The PDK used here is ASAP7 with modified .lib files: the timing, capacitance and power values were changed, while the .lef, .gds and wire RC files are unchanged. All results below are for the modified .lib, and differ from what the original PDK gives.

`src/rtl/spike_event_encoder.sv`:
```
// Spike event encoder: queues inter-spike intervals in a first-word-fall-through FIFO
// and reports the spike count of each completed rate window.
module spike_event_encoder #(
    parameter int FIFO_DEPTH  = 4,
    parameter int WINDOW_LOG2 = 6
) (
    input  logic                   clk,
    input  logic                   reset,
    input  logic                   en,
    input  logic                   spike_in,
    input  logic                   out_ready,
    output logic                   out_valid,
    output logic [7:0]             out_data,
    output logic                   fifo_full,
    output logic [7:0]             drop_count,
    output logic [WINDOW_LOG2:0]   rate_out,
    output logic                   rate_valid
);

    localparam int PW = (FIFO_DEPTH > 1) ? $clog2(FIFO_DEPTH) : 1;
    localparam int CW = PW + 1;
    localparam int RW = WINDOW_LOG2 + 1;
    localparam logic [CW-1:0] DEPTH_C = CW'(FIFO_DEPTH);

    logic [7:0]             mem_q [FIFO_DEPTH];
    logic [PW-1:0]          wr_q, wr_d, rd_q, rd_d;
    logic [CW-1:0]          cnt_q, cnt_d;
    logic [7:0]             isi_q, isi_d;
    logic [7:0]             drop_q, drop_d;
    logic [WINDOW_LOG2-1:0] win_q, win_d;
    logic [RW-1:0]          spk_q, spk_d, rate_q, rate_d;
    logic                   valid_q, full_q, rv_q;
    logic                   push_req_s, pop_s, push_s, drop_s, wrap_s;

    // Handshake decode; a full FIFO still accepts a push when the head leaves this edge.
    always_comb begin
        push_req_s = en & spike_in;
        pop_s      = valid_q & out_ready;
        push_s     = push_req_s & (~full_q | pop_s);
        drop_s     = push_req_s & full_q & ~pop_s;
        wrap_s     = en & (&win_q);
    end

    // Next-state for pointers, occupancy, ISI, drops and the rate window.
    always_comb begin
        wr_d   = push_s ? wr_q + PW'(1) : wr_q;
        rd_d   = pop_s  ? rd_q + PW'(1) : rd_q;
        case ({push_s, pop_s})
            2'b10:   cnt_d = cnt_q + CW'(1);
            2'b01:   cnt_d = cnt_q - CW'(1);
            default: cnt_d = cnt_q;
        endcase
        if (!en) begin
            isi_d = isi_q;
        end else if (spike_in) begin
            isi_d = 8'd0;
        end else begin
            isi_d = (isi_q != 8'd255) ? isi_q + 8'd1 : isi_q;
        end
        drop_d = (drop_s && drop_q != 8'd255) ? drop_q + 8'd1 : drop_q;
        win_d  = en ? win_q + WINDOW_LOG2'(1) : win_q;
        if (wrap_s) begin
            spk_d  = '0;
            rate_d = spk_q + RW'(spike_in);
        end else begin
            spk_d  = en ? spk_q + RW'(spike_in) : spk_q;
            rate_d = rate_q;
        end
    end

    // Control and status registers with asynchronous clear.
    always_ff @(posedge clk or posedge reset) begin
        if (reset) begin
            wr_q    <= '0;
            rd_q    <= '0;
            cnt_q   <= '0;
            isi_q   <= 8'd0;
            drop_q  <= 8'd0;
            win_q   <= '0;
            spk_q   <= '0;
            rate_q  <= '0;
            valid_q <= 1'b0;
            full_q  <= 1'b0;
            rv_q    <= 1'b0;
        end else begin
            wr_q    <= wr_d;
            rd_q    <= rd_d;
            cnt_q   <= cnt_d;
            isi_q   <= isi_d;
            drop_q  <= drop_d;
            win_q   <= win_d;
            spk_q   <= spk_d;
            rate_q  <= rate_d;
            valid_q <= (cnt_d != '0);
            full_q  <= (cnt_d == DEPTH_C);
            rv_q    <= wrap_s;
        end
    end

    // Event storage is left unreset; its contents only matter while occupied.
    always_ff @(posedge clk) begin
        if (push_s) begin
            mem_q[wr_q] <= isi_q;
        end
    end

    assign out_valid  = valid_q;
    assign out_data   = mem_q[rd_q];
    assign fifo_full  = full_q;
    assign drop_count = drop_q;
    assign rate_out   = rate_q;
    assign rate_valid = rv_q;

endmodule

```
`config.mk`:
```
export PLATFORM = asap7
export DESIGN_NAME = spike_event_encoder
export DESIGN_NICKNAME = d
export VERILOG_FILES = /design/src/rtl/spike_event_encoder.sv
export SDC_FILE = /design/constraint.sdc
export NUM_CORES = 1
export LEC_CHECK = 0
export CORE_UTILIZATION = 38
export CORNER = TC
export DETAILED_ROUTE_END_ITERATION = 6
export DONT_BUFFER_PORTS = 1
export PLACE_DENSITY = 0.61
export RECOVER_POWER = 50
export SYNTH_ARGS = -nofsm -noshare
export SYNTH_HDL_FRONTEND = slang
export SYNTH_SLANG_ARGS = --single-unit
export TC_NLDM_LIB_FILES = /design/modified/asap7sc7p5t_AO_RVT_TT_nldm_211120.lib /design/modified/asap7sc7p5t_INVBUF_RVT_TT_nldm_220122.lib /design/modified/asap7sc7p5t_OA_RVT_TT_nldm_211120.lib /design/modified/asap7sc7p5t_SIMPLE_RVT_TT_nldm_211120.lib /design/modified/asap7sc7p5t_SEQ_RVT_TT_nldm_220123.lib
```
`constraint.sdc`:
```
# times in ps, capacitances in fF
create_clock -name clk -period 395 [get_ports clk]
set_clock_uncertainty 5 [all_clocks]
set_input_delay 79 -clock clk [delete_from_list [all_inputs] [get_ports clk]]
set_output_delay 79 -clock clk [all_outputs]
set_load 2 [all_outputs]
```
`asap7_excerpts/config.mk`:
```
# Some lines of asap7/config.mk
# The design's config.mk overrides what is set with ?=.
export DONT_USE_CELLS          = *x1p*_ASAP7* *xp*_ASAP7*
export DONT_USE_CELLS          += SDF* ICG*
export PLACE_DENSITY ?= 0.60
export MIN_ROUTING_LAYER       ?= M2
export MIN_CLK_ROUTING_LAYER   ?= M4
export MAX_ROUTING_LAYER       ?= M7
```
`asap7_excerpts/tech.lef`:
```
# Some lines of asap7/lef/asap7_tech_1x_201209.lef
LAYER M2
  TYPE ROUTING ;
  DIRECTION HORIZONTAL ;
  WIDTH 0.018 ;
  PITCH 0.045 0.036 ;
END M2
LAYER M3
  TYPE ROUTING ;
  DIRECTION VERTICAL ;
  PITCH 0.036 ;
  WIDTH 0.018 ;
END M3
LAYER M4
  TYPE ROUTING ;
  DIRECTION HORIZONTAL ;
  PITCH 0.048 ;
  WIDTH 0.024 ;
END M4
LAYER M5
  TYPE ROUTING ;
  DIRECTION VERTICAL ;
  PITCH 0.048 ;
  WIDTH 0.024 ;
END M5
LAYER M6
  TYPE ROUTING ;
  DIRECTION HORIZONTAL ;
  PITCH 0.064 ;
  WIDTH 0.032 ;
END M6
LAYER M7
  TYPE ROUTING ;
  DIRECTION VERTICAL ;
  PITCH 0.064 ;
  WIDTH 0.032 ;
  TYPE ROUTING ;
  DIRECTION VERTICAL ;
END M7
# Some lines of asap7/lef/asap7sc7p5t_28_R_1x_220121a.lef
SITE asap7sc7p5t
  CLASS CORE ;
  SIZE 0.054 BY 0.270 ;
END asap7sc7p5t
```
`asap7_excerpts/setRC.tcl`:
```
# Some lines of asap7/setRC.tcl
# kohm/um and fF/um, for estimates until the routed wires are extracted.
set_layer_rc -layer M2 -resistance 4.62311E-02 -capacitance 1.84542E-01
set_layer_rc -layer M3 -resistance 3.63251E-02 -capacitance 1.53955E-01
set_layer_rc -layer M4 -resistance 2.03083E-02 -capacitance 1.89434E-01
set_layer_rc -layer M5 -resistance 1.93005E-02 -capacitance 1.71593E-01
set_layer_rc -layer M6 -resistance 1.18619E-02 -capacitance 1.76146E-01
set_layer_rc -layer M7 -resistance 1.25311E-02 -capacitance 1.47030E-01
set_wire_rc -signal -resistance 3.23151E-02 -capacitance 1.73323E-01
set_wire_rc -clock -resistance 5.13971E-02 -capacitance 1.44549E-01
```
`asap7_excerpts/modified/cells.lib`:
```
/* modified .lib: these are not the original PDK's values */
/* An excerpt, not the whole library; the values are the modified ones that the flow read. Cells:
   for some kinds of gate, the type with the most total area after synthesis of the first run. Some
   cells of the worst setup path after synthesis of the first run are included. Delay tables are
   given for some arcs of that path, cut to the rows and columns near its slews and loads. Of an
   arc's conditions, only those that set its delay on the path are kept. Further tables are
   examples, with their first few index points only. All files have the units and conditions of the
   first. Other cells, attributes and tables are omitted. */
/* /design/modified/asap7sc7p5t_AO_RVT_TT_nldm_211120.lib (modified) */
library (asap7sc7p5t_AO_RVT_TT_nldm_211120) {
  delay_model : table_lookup;
  capacitive_load_unit (1,ff);
  leakage_power_unit : "1pW";
  time_unit : "1ps";
  voltage_unit : "1V";
  nom_voltage : 0.7;
  lu_table_template (delay_template_7x7_x1) {
    variable_1 : input_net_transition;
    variable_2 : total_output_net_capacitance;
  }
  power_lut_template (power_template_7x7_x1) {
    variable_1 : input_transition_time;
    variable_2 : total_output_net_capacitance;
  }
  cell (AO21x1_ASAP7_75t_R) {
    area : 0.08748;
    leakage_power () {
      value : 44.8932;
    }
    pin (Y) {
      direction : output;
      function : "(A1 * A2) + (B)";
      max_capacitance : 46.08;
      internal_power () {
        related_pin : "B";
        when : "(!A1 * !A2)";
        rise_power (power_template_7x7_x1) {
          index_1 ("5, 10, 20");
          index_2 ("0.72, 1.44, 2.88");
          values ( \
            "0.0697397, 0.0725369, 0.074827", \
            "0.0668693, 0.0695085, 0.0718828", \
            "0.0640568, 0.0662812, 0.0692774" \
          );
        }
      }
    }
    pin (A1) {
      direction : input;
      capacitance : 0.617188;
    }
    pin (A2) {
      direction : input;
      capacitance : 0.632722;
    }
    pin (B) {
      direction : input;
      capacitance : 0.633518;
    }
  }
  cell (AO22x2_ASAP7_75t_R) {
    area : 0.1458;
    pin (Y) {
      direction : output;
      function : "(A1 * A2) + (B1 * B2)";
      max_capacitance : 92.16;
      timing () {
        related_pin : "A2";
        timing_sense : positive_unate;
        timing_type : combinational;
        when : "(A1 * !B1 * B2)";
        cell_fall (delay_template_7x7_x1) {
          index_1 ("10, 20, 40");
          index_2 ("1.44, 2.88, 5.76");
          values ( \
            "36.0027, 40.6325, 48.2703", \
            "39.3484, 43.9738, 51.6102", \
            "45.7383, 50.3433, 57.9974" \
          );
        }
      }
    }
    pin (A1) {
      direction : input;
      capacitance : 0.566315;
    }
    pin (A2) {
      direction : input;
      capacitance : 0.620133;
    }
    pin (B1) {
      direction : input;
      capacitance : 0.606181;
    }
    pin (B2) {
      direction : input;
      capacitance : 0.649229;
    }
  }
}
/* /design/modified/asap7sc7p5t_INVBUF_RVT_TT_nldm_220122.lib (modified) */
library (asap7sc7p5t_INVBUF_RVT_TT_nldm_211120) {
  lu_table_template (delay_template_7x7_x1) {
    variable_1 : input_net_transition;
    variable_2 : total_output_net_capacitance;
  }
  cell (BUFx2_ASAP7_75t_R) {
    area : 0.0729;
    leakage_power () {
      value : 62.756;
    }
    pin (Y) {
      direction : output;
      function : "A";
      max_capacitance : 92.16;
    }
    pin (A) {
      direction : input;
      capacitance : 0.657163;
    }
  }
  cell (BUFx6f_ASAP7_75t_R) {
    area : 0.1458;
    pin (Y) {
      direction : output;
      function : "A";
      max_capacitance : 184.32;
      timing () {
        related_pin : "A";
        timing_sense : positive_unate;
        timing_type : combinational;
        cell_fall (delay_template_7x7_x1) {
          index_1 ("5, 10, 20");
          index_2 ("5.76, 11.52");
          values ( \
            "16.4749, 19.8963", \
            "18.1419, 21.5703", \
            "21.3658, 24.7945" \
          );
        }
      }
    }
    pin (A) {
      direction : input;
      capacitance : 1.47953;
    }
  }
  cell (INVx1_ASAP7_75t_R) {
    area : 0.04374;
    leakage_power () {
      value : 29.1605;
    }
    pin (Y) {
      direction : output;
      function : "!A";
      max_capacitance : 46.08;
      timing () {
        related_pin : "A";
        timing_sense : negative_unate;
        timing_type : combinational;
        cell_rise (delay_template_7x7_x1) {
          index_1 ("5, 10");
          index_2 ("0.72, 1.44");
          values ( \
            "7.87415, 11.219", \
            "9.91727, 13.2421" \
          );
        }
      }
    }
    pin (A) {
      direction : input;
      capacitance : 0.812106;
    }
  }
}
/* /design/modified/asap7sc7p5t_OA_RVT_TT_nldm_211120.lib (modified) */
library (asap7sc7p5t_OA_RVT_TT_nldm_211120) {
  lu_table_template (delay_template_7x7_x1) {
    variable_1 : input_net_transition;
    variable_2 : total_output_net_capacitance;
  }
  cell (OA21x2_ASAP7_75t_R) {
    area : 0.10206;
    leakage_power () {
      value : 78.2417;
    }
    pin (Y) {
      direction : output;
      function : "(A1 * B) + (A2 * B)";
      max_capacitance : 92.16;
      timing () {
        related_pin : "B";
        timing_sense : positive_unate;
        timing_type : combinational;
        when : "(A1 * !A2)";
        cell_fall (delay_template_7x7_x1) {
          index_1 ("20, 40");
          index_2 ("2.88, 5.76");
          values ( \
            "38.4444, 46.3071", \
            "47.8692, 55.8711" \
          );
        }
      }
    }
    pin (A1) {
      direction : input;
      capacitance : 0.726636;
    }
    pin (A2) {
      direction : input;
      capacitance : 0.766207;
    }
    pin (B) {
      direction : input;
      capacitance : 0.750177;
    }
  }
}
/* /design/modified/asap7sc7p5t_SIMPLE_RVT_TT_nldm_211120.lib (modified) */
library (asap7sc7p5t_SIMPLE_RVT_TT_nldm_211120) {
  lu_table_template (delay_template_7x7_x1) {
    variable_1 : input_net_transition;
    variable_2 : total_output_net_capacitance;
  }
  power_lut_template (power_template_7x7_x1) {
    variable_1 : input_transition_time;
    variable_2 : total_output_net_capacitance;
  }
  cell (AND2x2_ASAP7_75t_R) {
    area : 0.08748;
    leakage_power () {
      value : 88.3737;
    }
    pin (Y) {
      direction : output;
      function : "(A * B)";
      max_capacitance : 92.16;
      internal_power () {
        related_pin : "B";
        rise_power (power_template_7x7_x1) {
          index_1 ("5, 10, 20");
          index_2 ("1.44, 2.88");
          values ( \
            "0.115564, 0.120796", \
            "0.113332, 0.118506", \
            "0.109311, 0.112314" \
          );
        }
      }
    }
    pin (A) {
      direction : input;
      capacitance : 0.468826;
    }
    pin (B) {
      direction : input;
      capacitance : 0.510532;
    }
  }
  cell (AND3x1_ASAP7_75t_R) {
    area : 0.08748;
    pin (Y) {
      direction : output;
      function : "(A * B * C)";
      max_capacitance : 46.08;
      timing () {
        related_pin : "C";
        timing_sense : positive_unate;
        timing_type : combinational;
        cell_rise (delay_template_7x7_x1) {
          index_1 ("20, 40, 80");
          index_2 ("0.72, 1.44");
          values ( \
            "22.9115, 26.1961", \
            "25.4652, 28.8304", \
            "29.3763, 32.8121" \
          );
        }
      }
    }
    pin (A) {
      direction : input;
      capacitance : 0.572062;
    }
    pin (B) {
      direction : input;
      capacitance : 0.536425;
    }
    pin (C) {
      direction : input;
      capacitance : 0.535721;
    }
  }
  cell (FAx1_ASAP7_75t_R) {
    area : 0.20412;
    leakage_power () {
      value : 80.6318;
    }
    pin (CON) {
      direction : output;
      function : "(!A * !B) + (!A * !CI) + (!B * !CI)";
      max_capacitance : 46.08;
    }
    pin (SN) {
      direction : output;
      function : "(A * B * !CI) + (A * !B * CI) + (!A * B * CI) + (!A * !B * !CI)";
      max_capacitance : 46.08;
      timing () {
        related_pin : "CI";
        timing_sense : non_unate;
        timing_type : combinational;
        cell_fall (delay_template_7x7_x1) {
          index_1 ("5, 10, 20, 40");
          index_2 ("0.72, 1.44");
          values ( \
            "31.2332, 42.9215", \
            "32.3186, 44.0452", \
            "34.7813, 46.4932", \
            "40.2092, 51.8123" \
          );
        }
      }
    }
    pin (A) {
      direction : input;
      capacitance : 2.39332;
    }
    pin (B) {
      direction : input;
      capacitance : 2.61569;
    }
    pin (CI) {
      direction : input;
      capacitance : 1.95774;
    }
  }
  cell (NAND2x1_ASAP7_75t_R) {
    area : 0.08748;
    leakage_power () {
      value : 41.056;
    }
    pin (Y) {
      direction : output;
      function : "(!A) + (!B)";
      max_capacitance : 46.08;
      timing () {
        related_pin : "A";
        timing_sense : negative_unate;
        timing_type : combinational;
        cell_rise (delay_template_7x7_x1) {
          index_1 ("10, 20");
          index_2 ("0.72, 1.44, 2.88");
          values ( \
            "16.3249, 20.4579, 28.2369", \
            "21.2634, 25.3186, 33.1939" \
          );
        }
      }
      timing () {
        related_pin : "B";
        timing_sense : negative_unate;
        timing_type : combinational;
        cell_rise (delay_template_7x7_x1) {
          index_1 ("10, 20");
          index_2 ("0.72, 1.44");
          values ( \
            "13.7187, 17.7776", \
            "17.9663, 22.6529" \
          );
        }
      }
    }
    pin (A) {
      direction : input;
      capacitance : 1.02979;
    }
    pin (B) {
      direction : input;
      capacitance : 1.02994;
    }
  }
  cell (NOR2x1_ASAP7_75t_R) {
    area : 0.08748;
    leakage_power () {
      value : 45.9552;
    }
    pin (Y) {
      direction : output;
      function : "(!A * !B)";
      max_capacitance : 46.08;
      timing () {
        related_pin : "A";
        timing_sense : negative_unate;
        timing_type : combinational;
        cell_rise (delay_template_7x7_x1) {
          index_1 ("5, 10, 20");
          index_2 ("0.72, 1.44");
          values ( \
            "15.0038, 19.5394", \
            "17.4345, 22.0059", \
            "21.2938, 26.3806" \
          );
        }
      }
    }
    pin (A) {
      direction : input;
      capacitance : 1.1816;
    }
    pin (B) {
      direction : input;
      capacitance : 1.20027;
    }
  }
  cell (OR3x1_ASAP7_75t_R) {
    area : 0.08748;
    leakage_power () {
      value : 49.3933;
    }
    pin (Y) {
      direction : output;
      function : "(A) + (B) + (C)";
      max_capacitance : 46.08;
      timing () {
        related_pin : "A";
        timing_sense : positive_unate;
        timing_type : combinational;
        cell_rise (delay_template_7x7_x1) {
          index_1 ("5, 10");
          index_2 ("0.72, 1.44, 2.88");
          values ( \
            "14.5021, 17.8378, 24.177", \
            "16.3286, 19.658, 26.0072" \
          );
        }
      }
    }
    pin (A) {
      direction : input;
      capacitance : 0.520528;
    }
    pin (B) {
      direction : input;
      capacitance : 0.486695;
    }
    pin (C) {
      direction : input;
      capacitance : 0.486946;
    }
  }
  cell (TIEHIx1_ASAP7_75t_R) {
    area : 0.04374;
    leakage_power () {
      value : 0.491026;
    }
    pin (H) {
      direction : output;
      function : "1";
    }
  }
  cell (XNOR2x2_ASAP7_75t_R) {
    area : 0.16038;
    leakage_power () {
      value : 149.018;
    }
    pin (Y) {
      direction : output;
      function : "(A * B) + (!A * !B)";
      max_capacitance : 92.16;
      timing () {
        related_pin : "A";
        timing_sense : positive_unate;
        timing_type : combinational;
        when : "B";
        cell_rise (delay_template_7x7_x1) {
          index_1 ("5, 10");
          index_2 ("1.44, 2.88");
          values ( \
            "21.8972, 25.5927", \
            "23.0518, 26.7467" \
          );
        }
      }
    }
    pin (A) {
      direction : input;
      capacitance : 1.04074;
    }
    pin (B) {
      direction : input;
      capacitance : 1.00617;
    }
  }
}
/* /design/modified/asap7sc7p5t_SEQ_RVT_TT_nldm_220123.lib (modified) */
library (asap7sc7p5t_SEQ_RVT_TT_nldm_220123) {
  lu_table_template (delay_template_7x7) {
    variable_1 : input_net_transition;
    variable_2 : total_output_net_capacitance;
  }
  power_lut_template (passive_power_template_7x1) {
    variable_1 : input_transition_time;
  }
  cell (DFFASRHQNx1_ASAP7_75t_R) {
    area : 0.37908;
    leakage_power () {
      value : 126.964;
    }
    pin (QN) {
      direction : output;
      function : "IQN";
      max_capacitance : 46.08;
      timing () {
        related_pin : "CLK";
        timing_sense : non_unate;
        timing_type : rising_edge;
        cell_rise (delay_template_7x7) {
          index_1 ("5, 10, 20");
          index_2 ("0.72, 1.44");
          values ( \
            "56.9275, 62.6846", \
            "58.8419, 64.5971", \
            "62.5664, 68.3408" \
          );
        }
      }
    }
    pin (CLK) {
      direction : input;
      capacitance : 0.509189;
      internal_power () {
        when : "(!D * !RESETN * !SETN * !QN)";
        rise_power (passive_power_template_7x1) {
          index_1 ("5, 10");
          values ( \
            "0.269684, 0.266749" \
          );
        }
      }
    }
    pin (D) {
      direction : input;
      capacitance : 0.617847;
    }
    pin (RESETN) {
      direction : input;
      capacitance : 0.813769;
    }
    pin (SETN) {
      direction : input;
      capacitance : 1.1874;
    }
    ff (IQN,IQNN) {
      clear : "!SETN";
      clocked_on : "CLK";
      next_state : "!D";
      preset : "!RESETN";
    }
  }
}
```
(results with the modified .lib)
-- Word-level counts from Yosys, hierarchy flattened
Memory sizes are Yosys's and may differ from the RTL's.
Index checks and enable logic that the tools add are counted.
- $lt $le $gt $ge: 0
- equal/unequal tests: 5
- $add $sub $neg: 8
- reductions and logical operators: 6
- shifts and indexed selects: 0
- mux-type cells: 7
- multipliers: 0
- div/mod/pow operators: 0
- bitwise operators: 9
- operators by type and width (operator ; count):
    adder 8 x 1 -> 8 bit, second input constant ; 2
    2-to-1 mux 8 bit ; 2
    inequality test 8 bit, second input constant ; 2
    2-to-1 mux 7 bit ; 2
    adder 7 x 1 -> 7 bit ; 1
    adder 6 x 1 -> 6 bit, second input constant ; 1
    bitwise AND 1 bit ; 6
    case mux 3 bit (2 select lines) ; 1
    AND reduction 6 bit ; 1
    adder 2 x 1 -> 2 bit, second input constant ; 2
    nonzero test 2 bit ; 2
    adder 3 x 1 -> 3 bit, second input constant ; 1
    equality test 3 bit, second input constant ; 1
    nonzero test 3 bit ; 1
    subtractor 3 x 1 -> 3 bit, second input constant ; 1
    equality test 2 x 1 -> 1 bit, second input constant ; 1
    equality test 2 bit, second input constant ; 1
    2-to-1 mux 1 bit ; 2
    inverter 1 bit ; 2
    AND reduction 2 bit ; 1
    logical AND 1 bit ; 1
    bitwise OR 1 bit ; 1
- memories kept: 1
- output and inout bits: 26
- RAM bits: 32
- logic and storage cells: 47
- input bits: 5
- memory bits (read-only): 0
- bits in registers: 46
- bits in latches: 0
- memory list (name ; words ; width ; read ports ; clocked after memory_dff ; wr ports ; RTL line ; RTL):
    mem_q ; 4 ; 8 ; 1 ; 0 ; 1 ; 25 ; logic [7:0] mem_q [FIFO_DEPTH];

-- Depth between registers and ports, before layout
Gate-level depths: netlist of the first run.
- word-level depth: 6
- depth in mapped cells: 9
- mapped depth without buffers: 7

-- Least setup slack after synthesis of the first run
OpenSTA, ideal clock, no wires.
- path kind: input to register
- start: in en
- end: reg valid_q (netlist: out_valid)
- arrival: 302.9 ps
- path slack: 56.2 ps
- library setup time: 30.9 ps
- stages on the path: 8
- cells stage by stage: BUFx6f > NAND2x1 > AND3x1 > BUFx2 > FAx1 > OA21x2 > AO22x2 > NAND2x1
- longest elaborated chain between the ends: 5
- RTL lines (item ; RTL line ; RTL):
    start, declared ; 9 ; input logic en,
    bitwise AND 1 bit (*) ; 37 ; push_req_s = en & spike_in;
    bitwise AND 1 bit (*) ; 39 ; push_s = push_req_s & (~full_q | pop_s);
    equality test 2 x 1 -> 1 bit or equality test 2 bit (tied branches) ; 48 ; case ({push_s, pop_s})
    case mux 3 bit (2 select lines) (*) ; 48 ;
    nonzero test 3 bit (*) ; 94 ; valid_q <= (cnt_d != '0);
    end signal, assigned ; 94 ;
    end, declared ; 32 ; logic valid_q, full_q, rv_q;
Every way passes the cells marked *; elsewhere a longest branch is shown, timed or not.
A chain may end at the register's enable or synchronous reset.

-- Worst setup path in the final report of the first run
- start: reg rd_q[0]
- end: out out_data[6]
- longest elaborated chain between the ends: 1
- RTL lines (item ; RTL line ; RTL):
    start, declared ; 26 ; logic [PW-1:0] wr_q, wr_d, rd_q, rd_d;
    start signal, assigned ; 87 ; rd_q <= rd_d;
    memory read (4 x 8 bit) ; n/a ;
    end, declared ; 13 ; output logic [7:0] out_data,
No other way between the ends.

-- The excerpt's cells in the synthesized netlist of the first run
- instances and area (cell type ; count ; area of all instances (sq um)):
    DFFASRHQNx1 ; 46 ; 17.438
    AO21x1 ; 37 ; 3.237
    AND2x2 ; 30 ; 2.624
    NAND2x1 ; 29 ; 2.537
    INVx1 ; 57 ; 2.493
    OA21x2 ; 21 ; 2.143
    XNOR2x2 ; 12 ; 1.925
    NOR2x1 ; 18 ; 1.575
    BUFx2 ; 12 ; 0.875
    OR3x1 ; 10 ; 0.875
    AND3x1 ; 9 ; 0.787
    BUFx6f ; 2 ; 0.292
    FAx1 ; 1 ; 0.204
    AO22x2 ; 1 ; 0.146
    TIEHIx1 ; 1 ; 0.044
    other types (21) ; 120 ; 19.450
    total ; 406 ; 56.643

-- Cell delays on the worst setup path before layout of the first run
OpenSTA, ideal clock, no wires.
- path kind: input to register
- input arrival: 79.0 ps
- arcs (cell type ; timing arc ; edges ; input slew (ps) ; load capacitance (fF) ; arc delay (ps)):
    BUFx6f ; A to Y ; fall to fall ; 0.0 ; 8.27 ; 16.3
    NAND2x1 ; A to Y ; fall to rise ; 12.8 ; 2.41 ; 27.1
    AND3x1 ; C to Y ; rise to rise ; 38.2 ; 0.66 ; 24.9
    BUFx2 ; A to Y ; rise to rise ; 11.3 ; 3.81 ; 22.4
    FAx1 ; CI to SN ; rise to fall ; 18.8 ; 0.74 ; 34.8
    OA21x2 ; B to Y ; fall to fall ; 28.0 ; 3.22 ; 43.1
    AO22x2 ; A2 to Y ; fall to fall ; 26.7 ; 1.03 ; 40.2
    NAND2x1 ; B to Y ; fall to rise ; 14.6 ; 0.62 ; 15.1
- arrival: 302.9 ps
- required time: 359.1 ps
- path slack: 56.2 ps

(results with the modified .lib)
==> results of run 1 <==
==> sequential cells by signal, summed over array words and instances, names as in the netlist <==
register,cells
cnt_q,3
drop_count,8
fifo_full,1
isi_q,8
mem_q,32
out_valid,1
rate_out,7
rate_valid,1
rd_q,2
spk_q,7
win_q,6
wr_q,2
==> logic make-up after synthesis <==
kind of cell	share of synthesized area
other	0.000772
buffers and inverters	0.0808
xor gates and xnor gates	0.0453
and+or+nand+nor	0.193
DFF	0.473
AOI/OAI and AO/OA	0.204
adders and majority gates	0.00360
==> power groups by stage <==
| stage | combinational, W | sequential (W) | clock [W] |
|---|---|---|---|
| after detailed placement | 0.000362 | 0.000463 | 0 |
| after CTS | 0.000363 | 0.000454 | 0.000126 |
| after global routing | 0.000384 | 0.000460 | 0.000133 |
| final | 0.000359 | 0.000454 | 0.000123 |
| after global placement | 0.000359 | 0.000462 | 0 |
| after floorplan | 0.000330 | 0.000458 | 0 |
==> final timing paths <==
kind | startpoint | end
max | rd_q[0]$_DFFE_PP0P_ | out_data[6]
min | en | isi_q[6]$_DFFE_PP0P_
max reg2reg | out_valid$_DFF_PP0_ | mem_q[0][4]$_DFFE_PP_
min reg2reg | mem_q[2][6]$_DFFE_PP_ | mem_q[2][6]$_DFFE_PP_
max in group asynchronous | reset | isi_q[1]$_DFFE_PP0P_
min in group asynchronous | reset | drop_count[1]$_DFFE_PP0P_
==> per-stage QoR <==
step	area [um^2]	std cells	setup WS, ps
after floorplan	58.6	451	56.2
after global placement	60.0	526	38.4
after detailed placement	60.0	526	32.4
after CTS	61.5	542	4.64
after global routing	61.5	542	9.79
final	61.5	542	19.9
==> synthesized netlist by cell type, types with 12 or more instances <==
| master | count |
|---|---|
| DFFHQNx1 | 32 |
| DFFASRHQNx1 | 46 |
| INVx1 | 57 |
| NAND2x1 | 29 |
| AND2x2 | 30 |
| OA21x2 | 21 |
| XNOR2x2 | 12 |
| NOR2x1 | 18 |
| BUFx2 | 12 |
| AOI21x1 | 23 |
| AO21x1 | 37 |
==> routing by layer <==
metal / share of wire / vias up
M1: - / 1367
M2: 0.42 / 1962
M3: 0.48 / 120
M4: 0.082 / 21
M5: 0.025 / 0
M6: 0 / 0
M7: 0 / -
==> worst max-delay path: cells and delay by family, from the launching register on <==
kind,cells,cell delay (ps)
AOI/OAI and AO/OA,2,99
and+or+nand+nor,1,19
DFF,1,69
buffers and inverters,1,38
==> area by class of cell <==
| cell class | count | share of cell area |
|---|---|---|
| flip-flops and latches | 78 | 0.435 |
| clock buffers | 13 | 0.0211 |
| well taps | 88 | 0.0417 |
| multi-input cells | 247 | 0.410 |
| inverters | 60 | 0.0441 |
| repair buffers | 7 | 0.0109 |
| clock inverters | 3 | 0.00356 |
| tie cells | 46 | 0.0327 |
==> flow_summary.toml, run 1 <==
[route]
vias = 3470
viasPerCell = 6.40
drt-total-wl_um = 927
ant_nets = 0
drtIter0Drc = 85
avgRoutedWirePerCell_um = 1.71
wl_m2_um = 385
dr.pass1.iters = 4
m4_length_um = 76
drc = 0
wl_m3_um = 442

[sta]
period_needed_ps = 375
holdWs_ps = 15.5
hold_violations = 0
worst_pin_slew_ps = 482
rsz0062_at_grt = "false"
fmax_ghz = 2.67
period_share = 0.949
setup_violations = 0
drv_slew = 47
max_slew_margin = -0.505
finalSetupTns_ps = 0

[logic_synthesis]
ys_warn_count = 1
synth.top_cell.area_share = 0.308
synth_cell_types = 36
seq_area_frac_synth = 0.473
ys_top_cells_by_area = "DFFASRHQNx1, DFFHQNx1, AO21x1"
synth_top_area_cell = "DFFASRHQNx1"
synth_seq_cells = 78
yosys_most_used_dff = "DFFASRHQNx1"
async_flop_share = 0.590
avgSynthCellArea_um2 = 0.140
synthCells = 406
netlist_area_um2 = 56.6

[global_routing]
grtUsagem3 = 0.115
grt-ovfl-total = 0
grt_pass1_wl_um = 1520
gr-usage-m2 = 0.135
grt.total_usage = 0.0608
top_usage_layer = "M2"
grt_max_degree = 47
m4_usage = 0.0301
grt_pass1_vias = 3211

[power]
power_frac_seq = 0.485
power_w = 0.000935
clkPwrFrac = 0.131
vdd_drop_max_uv = 3290
p_switching_w = 0.000377
p_sw_frac = 0.403
internal_power_w = 0.000558
combPwrFrac = 0.384
p_per_area_nw_per_um2 = 15200
p_leak_nw = 20.7

[run_status]
status = "finished, violations left"
violations = "slew limit"

[critical_path]
endpoint_kind = "output port"
cp_cell_sequence = "BUFx6f -> NAND2x1 -> OA211x2 -> AO21x1"
crit_path_max_incr_delay_ps = 69
reg2reg_setup_slack_ps = 23
crit_path_max_fanout = 34
critPathSlowestCell = "DFFASRHQNx1"
startpoint_type = "flip-flop"
crit_required_ps = 311
ff2ff_path_depth = 4
critical_path_class = "reg -> out"
crit_arrival_ps = 291

[floorplanning]
initial_core_util = 0.392
num_rows = 44
die_h_um = 14.2
coreArea_um2 = 144
pin_count = 31
die_area_um2 = 202
die_w_um = 14.2

[run]
cap_viol_max_count = 0

[cts]
cts_post_setup_buffers_inserted = 0
tritoncts.num_buffers = 9
cts_resized = 0
clockRootBuffer = "BUFx4"
clk_pin_slew_ps = 22
clk_path_buf_depth = 2
clkLatencyLatePin_ps = 62
cts.sinks = 78
cts_tree = "done"
cts-htree-levels = 3
cts_hold_buf = 0

[layout]
regArea_um2 = 26.8
nets = 455
areaGrowthSynthToFinish_pct = 8.55
fill_cells = 718
multiInputGateArea_um2 = 25.2
post-route-util = 0.426
antennaDiodeCount = 0
final_common_cell = "INVx1"
final_cell_mix = "INVx1, DFFASRHQNx1, TIEHIx1"
drive_gt1_frac = 0.247

[placed_design]
gp_congestion = 0.544
hpwlAfterDp_um = 672
portBuffers = 0

[hold_path]
whs_path_depth = 1
hold_path.class = "in -> reg"
No activity file was read; power rests on OpenSTA's default activity.
==> inputs of run 2 (changes only) <==
--- a/config.mk
+++ b/config.mk
@@ -9,7 +9,7 @@
 export CORNER = TC
 export DETAILED_ROUTE_END_ITERATION = 6
 export DONT_BUFFER_PORTS = 1
-export PLACE_DENSITY = 0.61
+export PLACE_DENSITY = 0.56
 export RECOVER_POWER = 50
 export SYNTH_ARGS = -nofsm -noshare
 export SYNTH_HDL_FRONTEND = slang
(results with the modified .lib)
==> run 2 against run 1 <==
Against the previous run:
- the flow still finishes with violations (slew limit)
- non-clock buffer count increased by 1
- critical path depth did not move
- sequential cell count stayed put
- cell count grew 0.18%
- routed wire length grew 1.4%
- global-route usage is essentially flat
- combinational power hardly changed
- register-to-register slack improved by 6 ps
- cell area up 0.17%
- first-iteration DRC count down 38%
- hold slack got worse by 5.8 ps
- count of clock-buffer cells in the layout is 2 higher
==> flow_summary.toml, run 2 (synthesis gave the netlist of run 1 again) <==
[run_status]
status = "finished, violations left"
violations = "slew limit"

[cts]
clk_pin_slew_ps = 22
clk_path_buf_depth = 2
cts_hold_buf = 0
clkLatencyLatePin_ps = 61
clockRootBuffer = "BUFx4"
cts_post_setup_buffers_inserted = 0
cts_resized = 0
cts_tree = "done"
cts-htree-levels = 3
cts.sinks = 78
tritoncts.num_buffers = 9

[critical_path]
critical_path_class = "reg -> out"
crit_path_max_fanout = 34
ff2ff_path_depth = 4
startpoint = "rd_q[0]$_DFFE_PP0P_"
crit_required_ps = 311
startpoint_type = "flip-flop"
endpoint_kind = "output port"
r2r-start = "out_valid$_DFF_PP0_"
crit_arrival_ps = 301

[route]
drc = 0
avgRoutedWirePerCell_um = 1.73
vias = 3511
drt-total-wl_um = 940
viasPerCell = 6.47
drtIter0Drc = 53
ant_nets = 0
dr.pass1.iters = 4

[sta]
drv_slew = 47
fmax_ghz = 2.60
period_share = 0.974
finalSetupTns_ps = 0
worst_pin_slew_ps = 484
holdWs_ps = 9.69
period_needed_ps = 385
rsz0062_at_grt = "false"
max_slew_margin = -0.511
setup_violations = 0
hold_violations = 0

[placed_design]
portBuffers = 0
hpwlAfterDp_um = 653
gp_congestion = 0.530

[floorplanning]
coreArea_um2 = 144
num_rows = 44
die_w_um = 14.2
die_area_um2 = 202
pin_count = 31
die_h_um = 14.2
initial_core_util = 0.392

[global_routing]
grt.total_usage = 0.0606
grt_max_degree = 47
grt-ovfl-total = 0
grt_pass1_wl_um = 1520
grt_pass1_vias = 3209

[layout]
nets = 456
final_common_cell = "INVx1"
final_cell_mix = "INVx1, DFFASRHQNx1, TIEHIx1"
largest_reg_flops = 32
antennaDiodeCount = 0
post-route-util = 0.427
top_register = "mem_q"
drive_gt1_frac = 0.248
areaGrowthSynthToFinish_pct = 8.73

[power]
vdd_drop_max_uv = 3010
p_leak_nw = 20.8
p_per_area_nw_per_um2 = 15200

[hold_path]
whs_path_depth = 1
hold_start = "en"
hold_path.class = "in -> reg"

[run]
cap_viol_max_count = 0
## run 2: final cells by class
class | count | area (um^2)
Clock buffer | 15 | 1.44
Tie cell | 46 | 2.01
Multi-Input combinational cell | 247 | 25.2
Clock inverter | 1 | 0.0583
Inverter | 60 | 2.71
Tap cell | 88 | 2.57
Fill cell | 755 | 82.8
Sequential cell | 78 | 26.8
Timing Repair Buffer | 8 | 0.787
## run 2: metal layers
metal  part of all wire  track usage  routed length [um]
M7                    0            0                   0
M6                    0            0                   0
M5                0.035       0.0266                  33
M4                0.076       0.0206                  71
M3                 0.46        0.114                 433
M2                 0.43        0.137                 402
## run 2: through the flow
step | total power, W | instance area [um^2] | setup WS, ps | instances
2_1_floorplan | 0.000788 | 58.6 | 56.2 | 451
3_3_place_gp | 0.000821 | 60.1 | 40.3 | 527
3_5_place_dp | 0.000825 | 60.1 | 38.5 | 527
4_1_cts | 0.000942 | 61.6 | 3.64 | 543
5_1_grt | 0.000976 | 61.6 | 2.27 | 543
6_report | 0.000933 | 61.6 | 10.2 | 543
## run 2: path summary, 6_finish.rpt
| check | to | slack, ps |
|---|---|---|
| worst min register to register | mem_q[2][2]$_DFFE_PP_ | 59 |
| worst min-delay path | isi_q[6]$_DFFE_PP0P_ | 10 |
| worst max-delay path | out_data[4] | 10 |
| worst max register to register | mem_q[3][6]$_DFFE_PP_ | 30 |
| max in group asynchronous | spk_q[0]$_DFFE_PP0P_ | 196 |
| min in group asynchronous | win_q[1]$_DFFE_PP0P_ | 121 |
## run 2: where the power goes
| part | total [W] | internal, W | leakage [nW] | switching, W |
|---|---|---|---|---|
| Clock | 0.000121 | 0.0000364 | 0.774 | 0.0000843 |
| Combinational | 0.000359 | 0.000146 | 13.3 | 0.000213 |
| Sequential | 0.000454 | 0.000378 | 6.65 | 0.0000756 |
## run 2: critical path: stages, from the launching register on
cell and delay (ps):
DFFASRHQNx1 66, BUFx8 36, NAND2x1 20, OA211x2 62, AO21x1 42
==> inputs of run 3 (changes only) <==
--- a/config.mk
+++ b/config.mk
@@ -5,11 +5,11 @@
 export SDC_FILE = /design/constraint.sdc
 export NUM_CORES = 1
 export LEC_CHECK = 0
-export CORE_UTILIZATION = 38
+export CORE_UTILIZATION = 60
 export CORNER = TC
 export DETAILED_ROUTE_END_ITERATION = 6
 export DONT_BUFFER_PORTS = 1
-export PLACE_DENSITY = 0.56
+export PLACE_DENSITY = 0.79
 export RECOVER_POWER = 50
 export SYNTH_ARGS = -nofsm -noshare
 export SYNTH_HDL_FRONTEND = slang
(results with the modified .lib)
==> run 3 against run 2 <==
Against the previous run:
- the flow still finishes with violations (slew limit)
- via count shrank 1.1%
- hold slack worse by 2.8 ps
- routed wire length shrank 6.6%
- total power is 0.15% lower
- die area is 32% lower
- clock power hardly changed
- cell count is 3.7% lower
- sequential cell count did not move
- sequential share of layout area rose by 0.56 points
- sequential power hardly changed
- worst setup slack improved by 2.8 ps
- largest cell class unchanged
==> flow_summary.toml, run 3 (synthesis gave the netlist of run 1 again) <==
[sta]
max_slew_margin = -0.473
holdWs_ps = 6.91
rsz0062_at_grt = "false"
worst_pin_slew_ps = 471
period_needed_ps = 382
fmax_ghz = 2.62
finalSetupTns_ps = 0
hold_violations = 0
setup_violations = 0
period_share = 0.967
drv_slew = 47

[route]
vias = 3474
avgRoutedWirePerCell_um = 1.68
drt-total-wl_um = 878
m4_length_um = 79
drc = 0
ant_nets = 0
drtIter0Drc = 82
wl_m2_um = 329
wl_m3_um = 446
viasPerCell = 6.64
dr.pass1.iters = 2

[layout]
antennaDiodeCount = 0
nets = 454
areaGrowthSynthToFinish_pct = 7.34
final_common_cell = "INVx1"
drive_gt1_frac = 0.247
largest_reg_flops = 32
final_cell_mix = "INVx1, DFFASRHQNx1, TIEHIx1"
fill_cells = 497
top_register = "mem_q"

[global_routing]
grt-ovfl-total = 0
grt_max_degree = 47
grt.total_usage = 0.0828
grt_pass1_vias = 3289
grt_pass1_wl_um = 1480

[cts]
tritoncts.num_buffers = 9
cts-htree-levels = 3
clkLatencyLatePin_ps = 63
cts_tree = "done"
cts.sinks = 78
clockRootBuffer = "BUFx2"
clk_pin_slew_ps = 39
cts_hold_buf = 0
cts_post_setup_buffers_inserted = 0
clk_path_buf_depth = 2

[power]
power_w = 0.000932
p_leak_nw = 20.6
p_switching_w = 0.000381
p_sw_frac = 0.409
p_per_area_nw_per_um2 = 15300
vdd_drop_max_uv = 5640
combPwrFrac = 0.386
power_frac_seq = 0.486
clkPwrFrac = 0.128
internal_power_w = 0.000551

[run_status]
violations = "slew limit"
status = "finished, violations left"

[floorplanning]
die_h_um = 11.7
pin_count = 31
coreArea_um2 = 91.3
initial_core_util = 0.620
num_rows = 35
die_area_um2 = 137
die_w_um = 11.7

[critical_path]
ff2ff_path_depth = 4
crit_required_ps = 311
endpoint_kind = "output port"
r2r-start = "out_valid$_DFF_PP0_"
crit_arrival_ps = 298
startpoint_type = "flip-flop"
critical_path_class = "reg -> out"
crit_path_max_fanout = 34
regToRegEndpoint = "mem_q[0][5]$_DFFE_PP_"
reg2reg_setup_slack_ps = 20

[hold_path]
whs_endpoint = "isi_q[6]$_DFFE_PP0P_"
whs_path_depth = 1
hold_start = "en"
hold_path.class = "in -> reg"

[placed_design]
gp_congestion = 0.564
hpwlAfterDp_um = 648
portBuffers = 0

[run]
cap_viol_max_count = 0
-- run 3: cell types whose count changed in the layout (fill, tap and decap cells not counted), sizes merged --
cell / delta
INV: +4
BUF: -6
-- run 3: repair_timing --
item	in CTS	in global routing
resized for setup	0	2
endpoints found under the setup margin	0	8
endpoints found under the hold margin	0	0
-- run 3: power groups by stage --
stage / clock network, W / registers, W / logic, W
5_1_grt: 0.000127 / 0.000460 / 0.000382
3_3_place_gp: 0 / 0.000461 / 0.000355
4_1_cts: 0.000120 / 0.000454 / 0.000362
6_report: 0.000119 / 0.000453 / 0.000360
3_5_place_dp: 0 / 0.000464 / 0.000361
2_1_floorplan: 0 / 0.000458 / 0.000330
-- run 3: final cells by class --
type	count	area, um^2	area share
flip-flops and latches	78	26.8	0.440
multi-input cells	247	25.3	0.415
inverters	60	2.71	0.0446
well taps	70	2.04	0.0336
tie cells	46	2.01	0.0331
clock buffers	11	1.05	0.0173
repair buffers	6	0.612	0.0101
clock inverters	5	0.350	0.00576
-- run 3: worst max-delay path by stage --
stage                        startpoint                    end  slack, ps
floorplan                            en    out_valid$_DFF_PP0_         56
global placement    out_valid$_DFF_PP0_  mem_q[0][6]$_DFFE_PP_         40
detailed placement  out_valid$_DFF_PP0_  mem_q[0][5]$_DFFE_PP_         34
CTS                 rd_q[1]$_DFFE_PP0P_            out_data[6]          5
global route        rd_q[0]$_DFFE_PP0P_            out_data[1]          1
finish              rd_q[0]$_DFFE_PP0P_            out_data[1]         13
-- run 3: per-stage QoR --
step	instances	setup WS, ps	utilization	area, um^2
CTS	523	4.61	0.665	60.8
global route	523	1.39	0.666	60.8
floorplan	451	56.2	-	58.6
global placement	507	39.9	0.650	59.4
finish	523	13.0	0.666	60.8
detailed placement	507	33.6	0.650	59.4
-- run 3: routing by layer --
metal / up-vias / track usage / share of wire
M5: 0 / 0.0243 / 0.025
M6: 0 / 0 / 0
M3: 174 / 0.171 / 0.51
M1: 1365 / - / -
M7: - / 0 / 0
M2: 1912 / 0.185 / 0.37
M4: 23 / 0.0250 / 0.090
-- run 3: critical path: stages (launching register included) --
cell         delay (ps)
DFFASRHQNx1          71
BUFx8                38
NAND2x1              21
OA211x2              59
AO21x1               40
